<file path="src/rtl/ghost_scheduler_pkg.sv">
// Shared constants and types for the ghost movement scheduler.
package ghost_scheduler_pkg;

  localparam int SCREEN_W = 640;
  localparam int SCREEN_H = 480;
  localparam int TILE     = 20;
  localparam int X_W      = 10;
  localparam int Y_W      = 9;

  typedef enum logic [1:0] {
    DIR_W = 2'd0,
    DIR_S = 2'd1,
    DIR_A = 2'd2,
    DIR_D = 2'd3
  } dir_e;

  typedef enum logic [1:0] {
    ST_IDLE,
    ST_ISSUE,
    ST_WAIT,
    ST_COMMIT
  } state_e;

  typedef struct packed {
    logic [X_W-1:0] x;
    logic [Y_W-1:0] y;
    logic [1:0]     dir;
    logic           hit;
  } mv_rsp_t;

  // Ghosts spawn side by side, one tile apart.
  function automatic logic [X_W-1:0] spawn_x(input int base, input int i);
    return X_W'(base + TILE * i);
  endfunction

endpackage

</file>
<file path="src/rtl/ghost_scheduler_tick_gen.sv">
// Movement tick divider: one-cycle tick every TICK_DIV enabled clocks.
module tick_gen #(
  parameter int TICK_DIV = 2500000
) (
  input  logic clk,
  input  logic reset,
  input  logic enable,
  input  logic clear,
  output logic tick
);

  localparam int CW = (TICK_DIV > 1) ? $clog2(TICK_DIV) : 1;

  logic [CW-1:0] cnt_q;
  logic          wrap;

  assign wrap = (cnt_q == CW'(TICK_DIV - 1));
  assign tick = enable && wrap && !clear;

  always_ff @(posedge clk or negedge reset) begin
    if (!reset)       cnt_q <= '0;
    else if (clear)   cnt_q <= '0;
    else if (enable)  cnt_q <= wrap ? '0 : cnt_q + 1'b1;
  end

endmodule

</file>
<file path="src/rtl/ghost_scheduler.sv">
// Time-shares one movement unit across NUM_GHOSTS ghosts, one sweep per tick.
module ghost_scheduler
  import ghost_scheduler_pkg::*;
#(
  parameter int NUM_GHOSTS = 4,
  parameter int TICK_DIV   = 2500000,
  parameter int TIMEOUT    = 15,
  parameter int SPAWN_X    = 300,
  parameter int SPAWN_Y    = 220,
  localparam int IDX_W     = (NUM_GHOSTS > 1) ? $clog2(NUM_GHOSTS) : 1
) (
  input  logic                        clk,
  input  logic                        reset,
  input  logic                        enable,
  input  logic                        restart,
  output logic                        mv_req,
  output logic [IDX_W-1:0]            mv_idx,
  output logic [X_W-1:0]              mv_prev_x,
  output logic [Y_W-1:0]              mv_prev_y,
  input  logic                        mv_valid,
  input  logic [X_W-1:0]              mv_x,
  input  logic [Y_W-1:0]              mv_y,
  input  logic [1:0]                  mv_dir,
  input  logic                        mv_hit,
  output logic [NUM_GHOSTS*X_W-1:0]   ghost_x,
  output logic [NUM_GHOSTS*Y_W-1:0]   ghost_y,
  output logic [NUM_GHOSTS*2-1:0]     ghost_dir,
  output logic                        game_over,
  output logic                        frame_done,
  output logic                        overrun,
  output logic                        timeout_err
);

  localparam int TW = $clog2(TIMEOUT + 1);

  typedef logic [NUM_GHOSTS-1:0][X_W-1:0] xs_t;

  function automatic xs_t spawn_xs();
    xs_t v;
    for (int i = 0; i < NUM_GHOSTS; i++) v[i] = spawn_x(SPAWN_X, i);
    return v;
  endfunction

  localparam xs_t SPAWN_XS = spawn_xs();

  state_e                             state_q;
  logic [IDX_W-1:0]                   idx_q, nxt_idx;
  logic [TW-1:0]                      wait_q;
  mv_rsp_t                            rsp_q;
  logic [NUM_GHOSTS-1:0][X_W-1:0]     gx_q;
  logic [NUM_GHOSTS-1:0][Y_W-1:0]     gy_q;
  logic [NUM_GHOSTS-1:0][1:0]         gd_q;
  logic                               mv_req_q, frame_done_q;
  logic                               game_over_q, overrun_q, timeout_err_q;
  logic [X_W-1:0]                     prev_x_q;
  logic [Y_W-1:0]                     prev_y_q;
  logic                               tick;

  tick_gen #(.TICK_DIV(TICK_DIV)) u_tick (
    .clk    (clk),
    .reset  (reset),
    .enable (enable),
    .clear  (restart),
    .tick   (tick)
  );

  assign nxt_idx = idx_q + 1'b1;

  always_ff @(posedge clk or negedge reset) begin
    if (!reset) begin
      state_q       <= ST_IDLE;
      idx_q         <= '0;
      wait_q        <= '0;
      rsp_q         <= '0;
      gx_q          <= SPAWN_XS;
      gy_q          <= {NUM_GHOSTS{Y_W'(SPAWN_Y)}};
      gd_q          <= '0;
      mv_req_q      <= 1'b0;
      frame_done_q  <= 1'b0;
      game_over_q   <= 1'b0;
      overrun_q     <= 1'b0;
      timeout_err_q <= 1'b0;
      prev_x_q      <= SPAWN_XS[0];
      prev_y_q      <= Y_W'(SPAWN_Y);
    end else if (restart) begin
      // Dropping back to IDLE is what discards any result still in flight.
      state_q       <= ST_IDLE;
      idx_q         <= '0;
      wait_q        <= '0;
      rsp_q         <= '0;
      gx_q          <= SPAWN_XS;
      gy_q          <= {NUM_GHOSTS{Y_W'(SPAWN_Y)}};
      gd_q          <= '0;
      mv_req_q      <= 1'b0;
      frame_done_q  <= 1'b0;
      game_over_q   <= 1'b0;
      overrun_q     <= 1'b0;
      timeout_err_q <= 1'b0;
      prev_x_q      <= SPAWN_XS[0];
      prev_y_q      <= Y_W'(SPAWN_Y);
    end else begin
      mv_req_q     <= 1'b0;
      frame_done_q <= 1'b0;
      if (tick && state_q != ST_IDLE) overrun_q <= 1'b1;
      case (state_q)
        ST_IDLE: begin
          if (tick && !game_over_q) begin
            state_q  <= ST_ISSUE;
            idx_q    <= '0;
            mv_req_q <= 1'b1;
            prev_x_q <= gx_q[0];
            prev_y_q <= gy_q[0];
          end
        end
        ST_ISSUE: begin
          state_q <= ST_WAIT;
          wait_q  <= '0;
        end
        ST_WAIT: begin
          // A response landing on the expiry cycle still wins.
          if (mv_valid) begin
            rsp_q   <= '{x: mv_x, y: mv_y, dir: mv_dir, hit: mv_hit};
            state_q <= ST_COMMIT;
          end else if (wait_q == TW'(TIMEOUT - 1)) begin
            rsp_q         <= '{x: gx_q[idx_q], y: gy_q[idx_q], dir: gd_q[idx_q], hit: 1'b0};
            timeout_err_q <= 1'b1;
            state_q       <= ST_COMMIT;
          end else begin
            wait_q <= wait_q + 1'b1;
          end
        end
        ST_COMMIT: begin
          gx_q[idx_q] <= rsp_q.x;
          gy_q[idx_q] <= rsp_q.y;
          gd_q[idx_q] <= rsp_q.dir;
          if (rsp_q.hit) game_over_q <= 1'b1;
          if (idx_q == IDX_W'(NUM_GHOSTS - 1)) begin
            frame_done_q <= 1'b1;
            state_q      <= ST_IDLE;
          end else begin
            idx_q    <= nxt_idx;
            mv_req_q <= 1'b1;
            prev_x_q <= gx_q[nxt_idx];
            prev_y_q <= gy_q[nxt_idx];
            state_q  <= ST_ISSUE;
          end
        end
        default: state_q <= ST_IDLE;
      endcase
    end
  end

  assign mv_req      = mv_req_q;
  assign mv_idx      = idx_q;
  assign mv_prev_x   = prev_x_q;
  assign mv_prev_y   = prev_y_q;
  assign ghost_x     = gx_q;
  assign ghost_y     = gy_q;
  assign ghost_dir   = gd_q;
  assign game_over   = game_over_q;
  assign frame_done  = frame_done_q;
  assign overrun     = overrun_q;
  assign timeout_err = timeout_err_q;

endmodule
</file>
<file path="config.mk">
export PLATFORM = asap7
export DESIGN_NAME = ghost_scheduler
export DESIGN_NICKNAME = d
export VERILOG_FILES = /design/src/rtl/ghost_scheduler_pkg.sv /design/src/rtl/ghost_scheduler_tick_gen.sv /design/src/rtl/ghost_scheduler.sv
export SDC_FILE = /design/constraint.sdc
export NUM_CORES = 1
export LEC_CHECK = 0
export BUFFER_PORTS_ARGS = -buffer_cell BUFx2_ASAP7_75t_R
export CAP_MARGIN = 15
export CORE_MARGIN = 1.2
export CORE_UTILIZATION = 40
export CORNER = TC
export DETAILED_ROUTE_END_ITERATION = 7
export SLEW_MARGIN = 20
export SYNTH_ARGS = -nofsm -noshare
export SYNTH_HDL_FRONTEND = slang
export SYNTH_SLANG_ARGS = --single-unit
</file>
<file path="constraint.sdc">
# times in ps, capacitances in fF
create_clock -name clk -period 310 [get_ports clk]
set_input_delay 31 -clock clk [delete_from_list [all_inputs] [get_ports clk]]
set_output_delay 31 -clock clk [all_outputs]
set_load 0.5 [all_outputs]
</file>
# Word-level counts from Yosys, hierarchy flattened
# Cells that the tools add are included.
[classes] addsub=3 n_eq_ne=12 reduce_logical=24 n_lt_le_gt_ge=3 mux=70
[ops] operator="$mux W22" count=7
[ops] operator="$mux W40" count=2
[ops] operator="$mux W36" count=2
[ops] operator="$mux W10" count=6
[ops] operator="$mux W9" count=6
[ops] operator="$bmux W10 S2" count=2
[ops] operator="$bwmux W40" count=1
[ops] operator="$bmux W9 S2" count=2
[ops] operator="$bwmux W36" count=1
[ops] operator="$add A22 B1 Y22 const B" count=1
[ops] operator="$eq A22 B22 Y1 const B" count=1
[ops] operator="$demux W10 S2" count=1
[ops] operator="$pmux W10 S2" count=1
[ops] operator="$demux W9 S2" count=1
[ops] operator="$mux W2" count=9
[ops] operator="$pmux W9 S2" count=1
[ops] operator="$mux W1" count=16
[ops] operator="$mux W8" count=2
[ops] operator="$reduce_bool A2 Y1" count=7
[ops] operator="$mux W4" count=3
[ops] operator="$ne A3 B3 Y1 const B" count=4
[ops] operator="$reduce_and A3 Y1" count=3
[ops] operator="$reduce_bool A3 Y1" count=3
[ops] operator="$bwmux W8" count=1
[ops] operator="other kinds (19)" count=29
[word_totals] regBits=160 input_bits=27

# Depth between registers and ports, before layout
[logic_depth] ltp_word=7 mapped_depth=7 mapped_depth_nobuf=5

# Modules after synthesis
# A second synthesis with hierarchy kept.
[hier_totals] cells_unflattened=927 hier_area_um2=130.608
[modules_own_cells] mod="ghost_scheduler" n_inst=1 cells_each=798 seq_area_each_um2=52.313 area_each_um2=111.406
[modules_own_cells] mod="tick_gen" n_inst=1 cells_each=129 seq_area_each_um2=8.340 area_each_um2=19.202

# Worst setup path before layout
# No wires, ideal clock.
[synth_timing] path_type="reg-to-reg" from="register u_tick.cnt_q[10]" to="register u_tick.cnt_q[19]" path_buffers=1 synth_period_minus_slack_ps=304.1 arrival_time_ps=285.4 setup_time_ps=18.8 setup_slack_ps=5.9 stages_incl_launch_ff=7 cell_sequence="DFFASRHQNx1 -> OR4x1 -> OR3x1 -> BUFx2 -> OR5x1 -> XOR2x2 -> AND2x2"
[synth_between] elab_chain_cells=4 word_cells_on_any_way=5 cone_classes="1 x add/sub; 1 x eq/ne; 3 x mux"
[synth_rtl] element="start, declared" line="ghost_scheduler_tick_gen.sv:14" text="logic [CW-1:0] cnt_q;"
[synth_rtl] element="start signal, assigned" line="ghost_scheduler_tick_gen.sv:23" text="else if (enable) cnt_q <= wrap ? '0 : cnt_q + 1'b1;"
[synth_rtl] element="$add A22 B1 Y22 or $eq A22 B22 Y1 (tied branches)" line="ghost_scheduler_tick_gen.sv:23, ghost_scheduler_tick_gen.sv:17"
[synth_rtl] element="$mux W22 (*) (2 in series)" line="ghost_scheduler_tick_gen.sv:23"
[synth_rtl] element="$mux W22 (*)" line="ghost_scheduler_tick_gen.sv:22" text="else if (clear) cnt_q <= '0;"
# Every way passes the cells marked *; elsewhere a longest branch is shown, timed or not. The select of a mux whose other input is x is not followed.
# A chain may end at the register's enable or synchronous reset.

# Final worst setup path
[layout_timing] from="register state_q[1]" to="register prev_y_q[7] (netlist: mv_prev_y[7])"
[layout_between] elab_chain_cells=3 word_cells_on_any_way=8 cone_classes="3 x eq/ne; 2 x mux; 3 x reduce/logical"
[layout_rtl] element="start, declared" line="ghost_scheduler.sv:46" text="state_e state_q;"
[layout_rtl] element="start signal, assigned" line="ghost_scheduler.sv:71" text="state_q <= ST_IDLE;"
[layout_rtl] element="start signal, assigned" line="ghost_scheduler.sv:87" text="state_q <= ST_IDLE;"
[layout_rtl] element="start signal, assigned" line="ghost_scheduler.sv:108" text="state_q <= ST_ISSUE;"
[layout_rtl] element="$eq A2 B2 Y1 or $logic_not A2 Y1 (tied branches)" line="ghost_scheduler.sv:105" text="case (state_q)"
[layout_rtl] element="$ne A3 B3 Y1 (no source line), or another cell as far along"
[layout_rtl] element="$reduce_and A3 Y1 (no source line) or $mux W9 (tied branches)"
[layout_rtl] element="end signal, assigned" line="ghost_scheduler.sv:100" text="prev_y_q <= Y_W'(SPAWN_Y);"
[layout_rtl] element="end signal, assigned" line="ghost_scheduler.sv:112" text="prev_y_q <= gy_q[0];"
[layout_rtl] element="end signal, assigned" line="ghost_scheduler.sv:144" text="prev_y_q <= gy_q[nxt_idx];"
[layout_rtl] element="end, declared" line="ghost_scheduler.sv:56" text="logic [Y_W-1:0] prev_y_q;"
# Parallel ways exist; a longest one is shown, timed or not.

==> summary.md <==
| Metric | Value |
|---|---|
| Cell Area, Placed | 155 sq um |
| Cts repair resizes | 0 |
| Fraction of layout cells with a size suffix above 1 | 0.357 |
| Via count | 10.5k |
| Num rows | 67 |
| Drt drc | 0 |
| Post-Syn Area | 135 sq um |
| Place WS | 10.6 ps |
| Cell variety after synth | 36 |
| Initial Util | 0.408 |
| RSZ-0062 raised after global routing | no |
| Number of buffers created by CTS | 17 |
| Synth-to-Final Area Change | 20.2% |
| M3 wire length | 1.66 mm |
| Achievable frequency | 3270 MHz |
| Post-synthesis xor/xnor area fraction | 0.0120 |
| Drt total wl | 3.52 mm |
| Req. time, crit path | 371 ps |
| GPL Wtd Cong | 0.548 |
| Finished Layout Cells | 1,413 |
| Diodes inserted | 0 |
| Die area | 432 sq um |
| Combinational Power Share | 0.305 |
| Final setup vio count | 0 |
| Routed len/inst | 2.49 microns |
| Hold slack final | 7.78 ps |
| Pin count of the biggest net entering global routing | 71 |
| Class of the worst hold path | primary input to flip-flop |
| Sw Share | 0.369 |
| Final Util | 0.491 |
| Root Buffer | BUFx4 |
| CTS tree | built |
| Simple-gate portion of the synthesized area | 0.176 |
| Mapped Avg Cell Area | 0.141 sq um |
| Vias in the first global route | 9,025 |
| Clock power frac | 0.362 |
| Nets | 1,293 |
| CTS clock-pin slew for the worst setup and hold paths | 20 ps |
| Crit path launch type | flip-flop |
| NetSw | 0.544 mW |
| Total GRT Usage | 0.0979 |
| Compound-Gate Fraction of Synth Area | 0.271 |
| Post-synthesis sequential area ratio | 0.449 |
| I/O pin count | 137 |
| Leakage | 133 nW |
| Status | finished clean |
| Post-route minimum period | 305 ps |
| Gr ovfl total | 0 |
| Synth warnings | 1 |
| Clock Latency Late Sink | 87 ps |
| GR M4 Demand/Resource | 0.0257 |
| Number of synthesized register bits | 160 |
| CP max stage delay | 84 ps |
| Finished Cell Area | 163 sq um |
| Buf/Inv on CP | 0 |
| VDD IR max | 3.41 mV |
| Kind of critical path | flip-flop to flip-flop |
| PD cells | 9060 nW/um^2 |
| I/O Buffers | 136 |
| Most used routing layer | M2 |
| Clock buffer depth | 2 |
| Number of hold violations in the final report | 0 |
| Top Family by Delay on Critical Path | compound AO/OA/AOI/OAI gates |
| Crit-path max FO | 19 |
| Wl on M2 | 1.41 mm |
| Final Skew | 6.41 ps |
| Max Cap Violations | 0 |
| Pre-Repair DR Iteration Count | 4 |
| Die Span Y | 20.8 microns |
| M3 usage | 0.188 |
| Syn Inst Count | 958 |
| Largest family of logic cells by synthesized area | compound AO/OA/AOI/OAI gates |
| Critical Path AT | 366 ps |
| Relative slew slack | 0.514 |
| Placeable Area | 331 sq um |
| Worst slew pin tran | 155 ps |
| M4 Wirelength | 386 microns |
| Iter 0 DRT Violations | 335 |
| Sink Count | 160 |
| M2 usage | 0.248 |
| Post-DP HPWL | 2.48 mm |
| Worst setup margin | 4.50 ps |
| Crit-path cells | OR2x2 -> OA21x2 -> AND2x2 -> AO221x1 -> OAI22x1 |
| Via-to-Cell Ratio | 7.45 |
| CP Capture Type | flip-flop |
| Post-synthesis adder-cell area fraction | 0 |
| Flop pwr share | 0.334 |
| Total power | 1.47 mW |
| H-tree levels | 4 |
| Prevailing post-synth register cell | DFFASRHQNx1 |
| Async SR Flop Fraction | 1.00 |
| Die width | 20.8 microns |
| Max Slew Vio Count | 0 |
| First-pass GRT wire length | 5.25 mm |
| Period utilisation layout | 0.985 |
| Internal Power | 0.928 mW |
| Fillers | 1,791 |
| TNS Setup | 0 ps |
| Antenna viol nets, final | 0 |
| CP max-delay cell | DFFASRHQNx1 |
| Inst Count DP | 1,347 |
power groups by stage:
stage | combinational [mW] | sequential [mW] | clock [mW]
after CTS | 0.446 | 0.491 | 0.539
after floorplan | 0.368 | 0.481 | 0
final | 0.449 | 0.491 | 0.532
after global placement | 0.437 | 0.502 | 0
after global routing | 0.472 | 0.493 | 0.557
after detailed placement | 0.438 | 0.502 | 0
layout make-up:
type | count | area, sq um | share of cell area
well taps | 134 | 3.91 | 0.0240
multi-input cells | 582 | 62.0 | 0.382
tie cells | 160 | 7.00 | 0.0431
clock buffers | 19 | 3.72 | 0.0229
flip-flops and latches | 160 | 60.7 | 0.373
inverters | 121 | 5.34 | 0.0328
repair buffers | 224 | 18.2 | 0.112
clock inverters | 13 | 1.68 | 0.0103
tightest hold or removal path, stage by stage:
cell     delay (ps)
BUFx2            15
BUFx2            17
AO21x1           18
OA211x2          30
metal layers:
layer / up-vias / share of wire
M7: - / 0
M6: 0 / 0
M5: 0 / 0.020
M4: 82 / 0.11
M3: 740 / 0.47
M2: 5957 / 0.40
M1: 3745 / -
flip-flops by register name (all words and copies together), names as in the netlist:
signal / cells
timeout_err: 1
overrun: 1
u_tick.cnt_q: 22
mv_prev_x: 10
game_over: 1
ghost_dir: 8
mv_req: 1
ghost_x: 40
ghost_y: 36
frame_done: 1
rsp_q: 22
wait_q: 4
mv_idx: 2
state_q: 2
mv_prev_y: 9
timing repair:
item | in CTS | in global routing
hold endpoints to repair | 57 | 5
hold buffers | 27 | 3
setup endpoints to repair | 0 | 20
setup buffers | 0 | 4
final timing paths:
path	start	endpoint	slack (ps)	cells past startpoint
setup / recovery	state_q[1]	mv_prev_y[7]	5	5
hold / removal	mv_x[4]	rsp_q[16]	8	4
setup reg to reg	state_q[1]	mv_prev_y[7]	5	5
hold reg to reg	wait_q[3]	wait_q[3]	57	1
max in group asynchronous	reset	mv_prev_x[5]	183	5
min in group asynchronous	reset	ghost_x[15]	15	5
cells in the mapped netlist (all sizes together) (2+ instances only):
master,n,area (sq um)
OR4,5,0.510
NOR2,18,1.63
AND3,17,1.49
OR3,27,2.36
OR5,7,0.816
OA211,115,13.4
AO31,2,0.467
OA22,10,1.46
BUF,94,7.12
OA21,33,3.37
AO221,19,2.77
AOI21,8,0.933
AND4,4,0.423
OAI22,39,5.69
NAND2,159,13.9
AND2,15,1.31
XOR2,7,1.12
AOI22,19,2.77
INV,121,5.32
DFFASRHQN,160,60.7
XNOR2,3,0.496
OAI21,7,0.816
AO21,51,4.46
NOR3,2,0.321
OR2,11,0.962
logic make-up (layout without fill, tap and decap cells):
family / count (synthesis) / count (layout)
DFF: 160 / 160
other: 1 / 160
xor gates and xnor gates: 10 / 10
buffers and inverters: 215 / 377
and+or+nand+nor: 266 / 266
AOI/OAI and AO/OA: 306 / 306
placed cells by master (no fill, tap or decap), types with 3 or more instances in the layout:
master,instances
AND2x2,15
AND3x1,17
AND4x1,3
AO21x1,51
AO221x1,19
AOI21x1,8
AOI22x1,19
BUFx10,18
BUFx2,165
BUFx3,43
BUFx6f,13
DFFASRHQNx1,160
INVx1,118
INVx2,3
INVx3,3
INVx5,6
NAND2x1,159
NOR2x1,17
OA211x2,115
OA21x2,33
OA22x2,10
OAI21x1,7
OAI22x1,39
OR2x2,11
OR3x1,27
OR4x1,5
OR5x1,7
TIEHIx1,160
XOR2x2,7
Power figures use the tool's default switching activity.
